<file path="src/rtl/csr_spi_master_pkg.sv">
// Definitions shared by the CSR-bus devices: decoded address and the modify
// operation encodings with the read-modify-write helper they all use.
package csr_spi_master_pkg;

   localparam logic [11:0] CSR_SPI_ADDR = 12'h7c2;

   typedef enum logic [1:0] {
      MOD_NONE  = 2'b00,
      MOD_WRITE = 2'b01,
      MOD_SET   = 2'b10,
      MOD_CLEAR = 2'b11
   } modify_e;

   typedef enum logic {
      ST_IDLE  = 1'b0,
      ST_SHIFT = 1'b1
   } spi_state_e;

   function automatic logic [31:0] csr_modify(input modify_e   op,
                                              input logic [31:0] cur,
                                              input logic [31:0] operand);
      case (op)
         MOD_WRITE: return operand;
         MOD_SET:   return cur | operand;
         MOD_CLEAR: return cur & ~operand;
         default:   return cur;
      endcase
   endfunction

endpackage

</file>
<file path="src/rtl/spi_byte_shifter.sv">
// Mode-0 SPI byte engine: divider, SCK, MSB-first tx/rx shifting and bit count.
// busy_o rises at the start edge; done_o is high in the cycle before the last SCK fall.
module spi_byte_shifter
   import csr_spi_master_pkg::*;
#(
   parameter int unsigned CLK_DIV = 2
) (
   input  logic       clk,
   input  logic       rstn,
   input  logic       start_i,
   input  logic [7:0] tx_byte_i,
   input  logic       miso_i,
   output logic       busy_o,
   output logic       done_o,
   output logic [7:0] rx_byte_o,
   output logic       sck_o,
   output logic       mosi_o
);

   localparam logic [7:0] DIV_TC = 8'(CLK_DIV - 1);

   spi_state_e state_q, state_d;
   logic [7:0] div_q, div_d;
   logic       sck_q, sck_d;
   logic [7:0] tx_q, tx_d;
   logic [7:0] rx_q, rx_d;
   logic [2:0] bit_q, bit_d;
   logic       done;

   always_ff @(posedge clk or negedge rstn) begin
      if (!rstn) begin
         state_q <= ST_IDLE;
         div_q   <= '0;
         sck_q   <= 1'b0;
         tx_q    <= '0;
         rx_q    <= '0;
         bit_q   <= '0;
      end else begin
         state_q <= state_d;
         div_q   <= div_d;
         sck_q   <= sck_d;
         tx_q    <= tx_d;
         rx_q    <= rx_d;
         bit_q   <= bit_d;
      end
   end

   always_comb begin
      state_d = state_q;
      div_d   = div_q;
      sck_d   = sck_q;
      tx_d    = tx_q;
      rx_d    = rx_q;
      bit_d   = bit_q;
      done    = 1'b0;
      case (state_q)
         ST_IDLE: begin
            if (start_i) begin
               state_d = ST_SHIFT;
               tx_d    = tx_byte_i;
               div_d   = '0;
               bit_d   = '0;
               sck_d   = 1'b0;
            end
         end
         ST_SHIFT: begin
            if (div_q == DIV_TC) begin
               div_d = '0;
               sck_d = ~sck_q;
               if (!sck_q) begin
                  rx_d = {rx_q[6:0], miso_i};
               end else begin
                  bit_d = bit_q + 3'd1;
                  // The last fall leaves tx untouched so MOSI holds the final bit.
                  if (bit_q == 3'd7) begin
                     state_d = ST_IDLE;
                     done    = 1'b1;
                  end else begin
                     tx_d = {tx_q[6:0], 1'b0};
                  end
               end
            end else begin
               div_d = div_q + 8'd1;
            end
         end
         default: state_d = ST_IDLE;
      endcase
   end

   assign busy_o    = (state_q == ST_SHIFT);
   assign done_o    = done;
   assign rx_byte_o = rx_q;
   assign sck_o     = sck_q;
   assign mosi_o    = tx_q[7];

endmodule

</file>
<file path="src/rtl/csr_spi_master.sv">
// CSR-mapped byte-wide SPI master: register decode, modify ALU, chip select and rx byte.
// Modifies arriving while a byte is in flight are dropped; reads are side-effect free.
module csr_spi_master
   import csr_spi_master_pkg::*;
#(
   parameter int unsigned CLK_DIV = 2
) (
   input  logic        clk,
   input  logic        rstn,
   input  logic        read,
   input  logic [1:0]  modify,
   input  logic [31:0] wdata,
   input  logic [11:0] addr,
   output logic [31:0] rdata,
   output logic        valid,
   output logic        spi_sck,
   output logic        spi_mosi,
   input  logic        spi_miso,
   output logic        spi_csn
);

   logic        cs_active_q, cs_active_d;
   logic [7:0]  rx_byte_q, rx_byte_d;
   logic        busy, done, start, wr_en;
   logic [7:0]  shift_rx;
   logic [31:0] reg_val, new_val;
   modify_e     mod_op;
   logic        unused_bits;

   always_ff @(posedge clk or negedge rstn) begin
      if (!rstn) begin
         cs_active_q <= 1'b0;
         rx_byte_q   <= '0;
      end else begin
         cs_active_q <= cs_active_d;
         rx_byte_q   <= rx_byte_d;
      end
   end

   always_comb begin
      mod_op      = modify_e'(modify);
      valid       = (addr == CSR_SPI_ADDR);
      reg_val     = {22'b0, cs_active_q, busy, rx_byte_q};
      rdata       = valid ? reg_val : 32'b0;
      new_val     = csr_modify(mod_op, reg_val, wdata);
      wr_en       = valid && (mod_op != MOD_NONE) && !busy;
      start       = wr_en && new_val[8];
      cs_active_d = wr_en ? new_val[9] : cs_active_q;
      rx_byte_d   = done ? shift_rx : rx_byte_q;
   end

   assign spi_csn     = ~cs_active_q;
   assign unused_bits = ^{read, new_val[31:10]};

   spi_byte_shifter #(
      .CLK_DIV (CLK_DIV)
   ) u_shifter (
      .clk       (clk),
      .rstn      (rstn),
      .start_i   (start),
      .tx_byte_i (new_val[7:0]),
      .miso_i    (spi_miso),
      .busy_o    (busy),
      .done_o    (done),
      .rx_byte_o (shift_rx),
      .sck_o     (spi_sck),
      .mosi_o    (spi_mosi)
   );

endmodule

</file>
<file path="config.mk">
export PLATFORM = asap7
export DESIGN_NAME = csr_spi_master
export DESIGN_NICKNAME = d
export VERILOG_FILES = /design/src/rtl/csr_spi_master_pkg.sv /design/src/rtl/spi_byte_shifter.sv /design/src/rtl/csr_spi_master.sv
export SDC_FILE = /design/constraint.sdc
export NUM_CORES = 1
export LEC_CHECK = 0
export BUFFER_PORTS_ARGS = -buffer_cell BUFx2_ASAP7_75t_R
export CAP_MARGIN = 20
export CORE_UTILIZATION = 33
export CORNER = BC
export DETAILED_ROUTE_END_ITERATION = 6
export GPL_TIMING_DRIVEN = 0
export PLACE_DENSITY_LB_ADDON = 0.25
export SYNTH_ARGS = -nofsm -noshare
export SYNTH_HDL_FRONTEND = slang
export SYNTH_SLANG_ARGS = --single-unit
</file>
<file path="constraint.sdc">
# times in ps, capacitances in fF
create_clock -name clk -period 250 [get_ports clk]
set_clock_uncertainty 20 [all_clocks]
set_input_delay 50 -clock clk [delete_from_list [all_inputs] [get_ports clk]]
set_output_delay 50 -clock clk [all_outputs]
set_load 2 [all_outputs]
</file>
# Yosys cells after proc, flatten, opt, wreduce, memory -nomap -nowiden
# Index checks and enable logic that the tools add are counted.
# word_totals
reg_bits,38
in_bits,50
output_inout_bits,36
elab_cells,63
# op_classes
addsub,2
eq_ne,10
mux,26
bitwise,6
reduce_logical,11
# op_table
operator,n
$mux W8,6
$pmux W8 S2,2
$pmux W10 S3,1
$eq A12 B11 Y1 const B,1
$and A10 B10 Y10,1
$mux W1,10
$mux W10,1
$not A10 Y10,1
$or A10 B10 Y10,1
$mux W3,3
$add A8 B1 Y8 const B,1
$eq A8 B1 Y1 const B,1
$ne A2 B2 Y1 const B,4
$pmux W3 S2,1
$reduce_and A3 Y1,2
$eq A2 B2 Y1 const B,2
$pmux W1 S2,2
$reduce_and A2 Y1,2
$reduce_and A4 Y1,1
$add A3 B1 Y3 const B,1
$eq A3 B3 Y1 const B,1
$logic_and A1 B1 Y1,3
$not A1 Y1,3
$reduce_bool A3 Y1,1
3 further kinds,3

# Logic depth before layout (Yosys ltp)
# Gate-level depths: netlist of the first run.
# depth
word_depth,6
mapped_depth,7
ltp_nobuf,5

# Cells and area by module
# Synthesis of the first run repeated with hierarchy kept, for this count alone.
# hier_totals
cells_unflattened,284
hier_area_um2,36.698
# by_module_without_submodules
mod,instances,cells_per_inst,area_per_inst_um2,seq_area_each_um2
spi_byte_shifter,1,168,23.474,10.993
csr_spi_master,1,116,13.224,3.412

# Worst setup path before layout of the first run
# No wires, ideal clock.
# synth_timing
kind,in2out
start,input addr[10]
end,output rdata[8]
t_arrival_ps,172.3
required_ps,180.0
slack_ps,7.7
stages,6
path_buffers,1
cell_sequence,INVx1 -> OR4x1 -> OR3x1 -> BUFx2 -> INVx1 -> AND2x2
# synth_via
elab_chain_cells,2
# synth_lines
item,line,source
start: declaration,csr_spi_master.sv:13,"input logic [11:0] addr,"
$eq A12 B11 Y1,csr_spi_master.sv:42,valid = (addr == CSR_SPI_ADDR);
via valid,csr_spi_master.sv:15,"output logic valid,"
$mux W10,csr_spi_master.sv:44,rdata = valid ? reg_val : 32'b0;
end: declaration,csr_spi_master.sv:14,"output logic [31:0] rdata,"
# The timed path passes the listed nets, and every way through them passes these cells.

# Worst setup path in the final report of the first run
# layout_timing
start,input addr[10]
end,output rdata[9]
# layout_via
elab_chain_cells,2
# layout_lines
item,line
$eq A12 B11 Y1,csr_spi_master.sv:42
$mux W10,csr_spi_master.sv:44
# Every way passes these cells.

==> results of run 1 <==
-- power by group through the flow --
stage          clock network [uW]  registers [uW]  logic [uW]
2_1_floorplan                   0             151        33.4
3_3_place_gp                    0             151        50.6
3_5_place_dp                    0             151        50.9
4_1_cts                       148             146        51.4
5_1_grt                       155             146        55.7
6_report                      146             146        52.3
-- cell families after synthesis --
logic type,Yosys count,synth area share
compound gates,63,0.195
other cells,2,0.00253
simple gates,104,0.274
buf+inv,60,0.108
xor+xnor,1,0.00463
flops,38,0.416
-- cells in the mapped netlist --
master,count,area [um2]
OR4x2,1,0.117
AND3x1,25,2.19
NAND2x2,1,0.146
AO21x1,18,1.57
OR3x1,14,1.22
OR2x2,3,0.262
XOR2x2,1,0.160
AOI21x1,23,2.68
NOR2x1,14,1.22
DFFASRHQNx1,38,14.4
OA211x2,5,0.583
BUFx6f,2,0.292
AND2x2,17,1.49
AND5x1,1,0.117
NAND2x1,14,1.22
AO32x1,4,0.467
NAND3x1,1,0.160
OAI22x1,2,0.292
INVx1,27,1.18
BUFx2,31,2.26
OAI21x1,3,0.350
AND4x1,7,0.714
OR4x1,5,0.510
OA21x2,8,0.816
OR5x1,1,0.117
TIELOx1,1,0.0437
TIEHIx1,1,0.0437
-- critical path, stage by stage --
cell and delay (ps):
BUFx2 10, INVx1 6, OR4x1 25, OR3x1 30, BUFx6f 20, INVx4 7
AND2x4 14, BUFx6f 11
-- cell type report --
type,count,share of cell area
Sequential cell,38,0.330
Buffer,32,0.0585
Clock buffer,6,0.0137
Inverter,27,0.0291
Multi-Input combinational cell,168,0.379
Timing Repair Buffer,43,0.0758
Tap cell,74,0.0494
Tie cell,60,0.0601
Clock inverter,2,0.00434
-- what timing repair did --
action	in CTS	in global routing
pin swaps	2	2
cloned	1	0
gates resized for setup	9	9
setup buffers	1	0
endpoints found under the setup margin	4	2
hold endpoints to repair	1	1
hold buffers	1	1
-- flip-flops by register name, summed over array words and instances, names as in the netlist --
register	cells
rx_byte_q	8
u_shifter.tx_q	8
u_shifter.sck_o	1
u_shifter.bit_q	3
u_shifter.rx_byte_o	8
u_shifter.busy_o	1
cs_active_q	1
u_shifter.div_q	8
-- placed cells by master, fill, tap and decap left out, types with 3 or more instances in the layout --
master	count
OAI21x1	3
AND3x1	25
NOR2x1	14
OR2x2	3
AOI21x1	23
INVx1	25
OA21x2	8
OA211x2	5
AO32x1	4
BUFx2	73
BUFx6f	5
DFFASRHQNx1	38
OR3x1	14
INVx4	3
AND4x1	7
TIEHIx1	38
AND2x2	15
TIELOx1	22
OR4x1	5
NAND2x1	14
AO21x1	18
-- worst max-delay path by stage --
stage / endpoint / slack [ps] / cells past startpoint
4_1_cts: rdata[8] / 0.7 / 8
6_report: rdata[9] / 4 / 8
2_1_floorplan: rdata[8] / 8 / 6
3_5_place_dp: rdata[8] / -20 / 8
5_1_grt: rdata[9] / -0.3 / 8
3_3_place_gp: rdata[8] / -19 / 8
-- routing by layer --
layer | track usage | up-vias | wire [um]
M7 | 0 | - | 0
M6 | 0 | 0 | 0
M5 | 0.0218 | 0 | 28
M4 | 0.0187 | 34 | 62
M3 | 0.125 | 123 | 346
M2 | 0.134 | 1395 | 288
M1 | - | 1045 | -
-- stage by stage --
stage	TNS, ps	instance area, um2	hold slack, ps	setup slack [ps]	util
finish	0	43.6	6.45	3.52	0.428
global route	-0.359	43.6	8.91	-0.273	0.428
CTS	0	43.3	1.77	0.744	0.425
detailed placement	-46.1	42.2	18.7	-19.7	0.414
global placement	-44.8	42.2	18.6	-19.2	0.414
floorplan	0	37.2	13.1	7.67	-
==> impl_metrics.json, run 1 <==
{
  "cp-start-kind": "primary input",
  "cp-end-kind": "primary output",
  "crit_required_ps": 180,
  "finalPower_uw": 344,
  "yosysWarnings": 1,
  "switching_share": 0.339,
  "vias_per_cell": 5.77,
  "multiInputGateArea_um2": 16.5,
  "status": "completed",
  "h-tree-depth": 2,
  "share_comb_of_total_power": 0.152,
  "die_area_um2": 150,
  "peakVddDrop_v": 0.00248,
  "clkLatencyLatePin_ps": 41,
  "grt_max_degree": 39,
  "reg2regPathDepth": 6,
  "cp.arrival_ps": 176,
  "hold_violations": 0,
  "postSynthCellCount": 268,
  "drive_above_1_share": 0.322,
  "dr.pass1.iters": 2,
  "die_w_um": 12.2,
  "gp_congestion": 0.544,
  "worst_pin_slew_ps": 128,
  "cp_max_fo": 5,
  "syn_to_final_growth_pct": 26.0,
  "cts_buffers": 5,
  "fin_crit_sh": 0.986,
  "p_int_uw": 228,
  "nets": 425,
  "crit_start": "addr[10]",
  "cts_tree": "built",
  "setup_viol": 0,
  "path_class": "in2out",
  "grt_pass1_vias": 2543,
  "cts_buffer_depth": 2,
  "remaining_drc_errors": 0,
  "rr_endpoint": "u_shifter.rx_byte_o[5]$_DFFE_PN0P_",
  "grt-ovfl-total": 0,
  "io_pins": 86,
  "p_sw_uw": 117,
  "fill_cells": 537,
  "fin_crit_ps": 246,
  "cts_root_buf": "BUFx2",
  "cts.sinks": 38,
  "avgSynthCellArea_um2": 0.129,
  "placement_rows": 37,
  "seqPwrFrac": 0.423,
  "path_clk_slew_ps": 29,
  "antennaDiodeCount": 0,
  "netlist_area_um2": 34.6,
  "initial_core_util": 0.340,
  "drv_cap": 0,
  "via_count": 2597,
  "dp_hpwl_um": 572,
  "io_buffers": 39,
  "wirelength_um": 725,
  "yosys_register_bits": 38,
  "grt_usage": 0.0614,
  "p_leak_uw": 0.0243,
  "wire_per_inst_um": 1.61,
  "detail-route-antenna-nets": 0,
  "power_frac_clock": 0.425,
  "die_y_um": 12.2,
  "core-area_um2": 102,
  "hold_path_class": "in2async",
  "ff2ff_setup_slack_ps": 20,
  "fmax_mhz": 4060,
  "relSlewSlack": 0.600,
  "synth_cell_type_count": 27,
  "synth_seq_area_share": 0.416,
  "slew_viol_final": 0,
  "regArea_um2": 14.4,
  "reg2reg_from": "u_shifter.div_q[3]$_DFFE_PN0P_",
  "power_density_mw_per_mm2": 7890,
  "drt_iter0_drc": 51,
  "place_inst": 439,
  "fin_cells": 450,
  "grt_pass1_wl_um": 1210
}
No activity file was read; power rests on OpenSTA's default activity.
==> inputs of run 2 (changes only) <==
- CORE_UTILIZATION: 33 -> 50
==> run 2 against run 1 <==
Net effect:
- die area down 29%
- register-to-register slack about the same
- wire length down 9.8%
- final cell count down 3.3%
==> impl_metrics.json, run 2 (same netlist as run 1, synthesis figures left out) <==
{
  "cp-end-kind": "primary output",
  "placement_rows": 30,
  "cts.sinks": 38,
  "slew_viol_final": 0,
  "status": "completed",
  "io_pins": 86,
  "dr.pass1.iters": 4,
  "path_class": "in2out",
  "cts_buffers": 5,
  "cp.arrival_ps": 176,
  "peakVddDrop_v": 0.00262,
  "vias_per_cell": 5.91,
  "utilization": 0.638,
  "path_clk_slew_ps": 28,
  "fin_crit_ps": 246,
  "gp_congestion": 0.568,
  "hold_path_class": "in2reg",
  "grt_usage": 0.0782,
  "grt_pass1_vias": 2464,
  "final_cell_mix": "73 x BUFx2, 38 x DFFASRHQNx1, 38 x TIEHIx1, 25 x INVx1, 25 x AND3x1",
  "setup_viol": 0,
  "wirelength_um": 654,
  "die_y_um": 10.3,
  "grt_max_degree": 39,
  "grt-ovfl-total": 0,
  "cp_max_fo": 5,
  "worst_pin_slew_ps": 122,
  "setup_tns_ps": 0,
  "dp_hpwl_um": 531,
  "drv_cap": 0,
  "relSlewSlack": 0.618,
  "dr_wl_m4_um": 56,
  "syn_to_final_growth_pct": 23.3,
  "nets": 424,
  "hold_ws_ps": 4.07,
  "initial_core_util": 0.518,
  "die_area_um2": 107,
  "die_w_um": 10.3,
  "antennaDiodeCount": 0,
  "wire_per_inst_um": 1.50,
  "remaining_drc_errors": 0,
  "cts_tree": "built",
  "io_buffers": 39,
  "core-area_um2": 66.9,
  "fmax_mhz": 4060,
  "h-tree-depth": 2,
  "layout_commonest_cell": "BUFx2",
  "clkLatencyLatePin_ps": 40,
  "dp_slack_ps": -18.2,
  "detail-route-antenna-nets": 0,
  "layout_setup_ws_ps": 3.81,
  "fill_cells": 415,
  "cp-start-kind": "primary input",
  "route.m3.wl_um": 314,
  "crit_required_ps": 180,
  "power_density_mw_per_mm2": 7400,
  "wirelength_m2_um": 258,
  "p_leak_uw": 0.0236,
  "cts_buffer_depth": 2,
  "drt_iter0_drc": 59,
  "fin_crit_sh": 0.985,
  "cts_root_buf": "BUFx2",
  "grt_pass1_wl_um": 1110,
  "via_count": 2571,
  "drive_above_1_share": 0.320,
  "hold_violations": 0,
  "rsz0062_at_grt": "false"
}
==> run 2: repair_timing <==
| action | CTS | global route |
|---|---|---|
| endpoints found under the setup margin | 3 | 2 |
| pin swaps | 2 | 2 |
| resized for setup | 6 | 4 |
| gates cloned | 1 | 0 |
| hold endpoints to repair | 1 | 0 |
| setup buffers | 1 | 0 |
| hold buffers | 1 | 0 |
==> run 2: path summary, 6_finish.rpt <==
kind / startpoint / end / slack [ps] / cells after the start
min: wdata[9] / cs_active_q$_DFFE_PN0P_ / 4 / 2
min in group asynchronous: rstn / u_shifter.rx_byte_o[7]$_DFFE_PN0P_ / 7 / 1
max reg2reg: u_shifter.div_q[3]$_DFFE_PN0P_ / u_shifter.rx_byte_o[7]$_DFFE_PN0P_ / 20 / 6
min reg2reg: u_shifter.tx_q[0]$_DFFE_PN0P_ / u_shifter.tx_q[0]$_DFFE_PN0P_ / 19 / 1
max in group asynchronous: rstn / u_shifter.bit_q[2]$_DFFE_PN0P_ / 175 / 1
max: addr[1] / rdata[8] / 4 / 8
==> run 2: final cells by class <==
type | instances | area (um2) | share of cell area
Clock buffer | 5 | 0.365 | 0.00853
Multi-Input combinational cell | 168 | 16.4 | 0.384
Tap cell | 60 | 1.75 | 0.0410
Inverter | 27 | 1.25 | 0.0294
Timing Repair Buffer | 42 | 3.11 | 0.0727
Clock inverter | 3 | 0.248 | 0.00580
Tie cell | 60 | 2.62 | 0.0614
Buffer | 32 | 2.55 | 0.0597
Sequential cell | 38 | 14.4 | 0.337
==> run 2: power by group <==
group	total (uW)	switching (uW)	internal, uW	leakage [uW]
clock	119	83.3	35.3	0.000397
combinational	51.8	30.8	20.9	0.0190
sequential	146	0	146	0.00416
==> run 2: per-layer routing <==
metal	share of wire	up-vias	track usage
M6	0	0	0
M3	0.48	137	0.155
M7	0	-	0
M5	0.038	0	0.0276
M4	0.086	32	0.0217
M1	-	1043	-
M2	0.39	1359	0.177
==> run 2: metrics by stage <==
stage,power [uW],cell area [um2],std cells
final,316,42.7,435
after global routing,327,42.7,435
after CTS,318,42.7,435
after detailed placement,201,41.8,425
after global placement,201,41.8,425
after floorplan,184,37.2,326
==> run 2: critical path, cell delays in order <==
cell and delay (ps):
BUFx2 11, INVx1 5, OR4x1 27, OR3x1 29, BUFx6f 19, INVx4 7
AND2x2 14, BUFx3 13
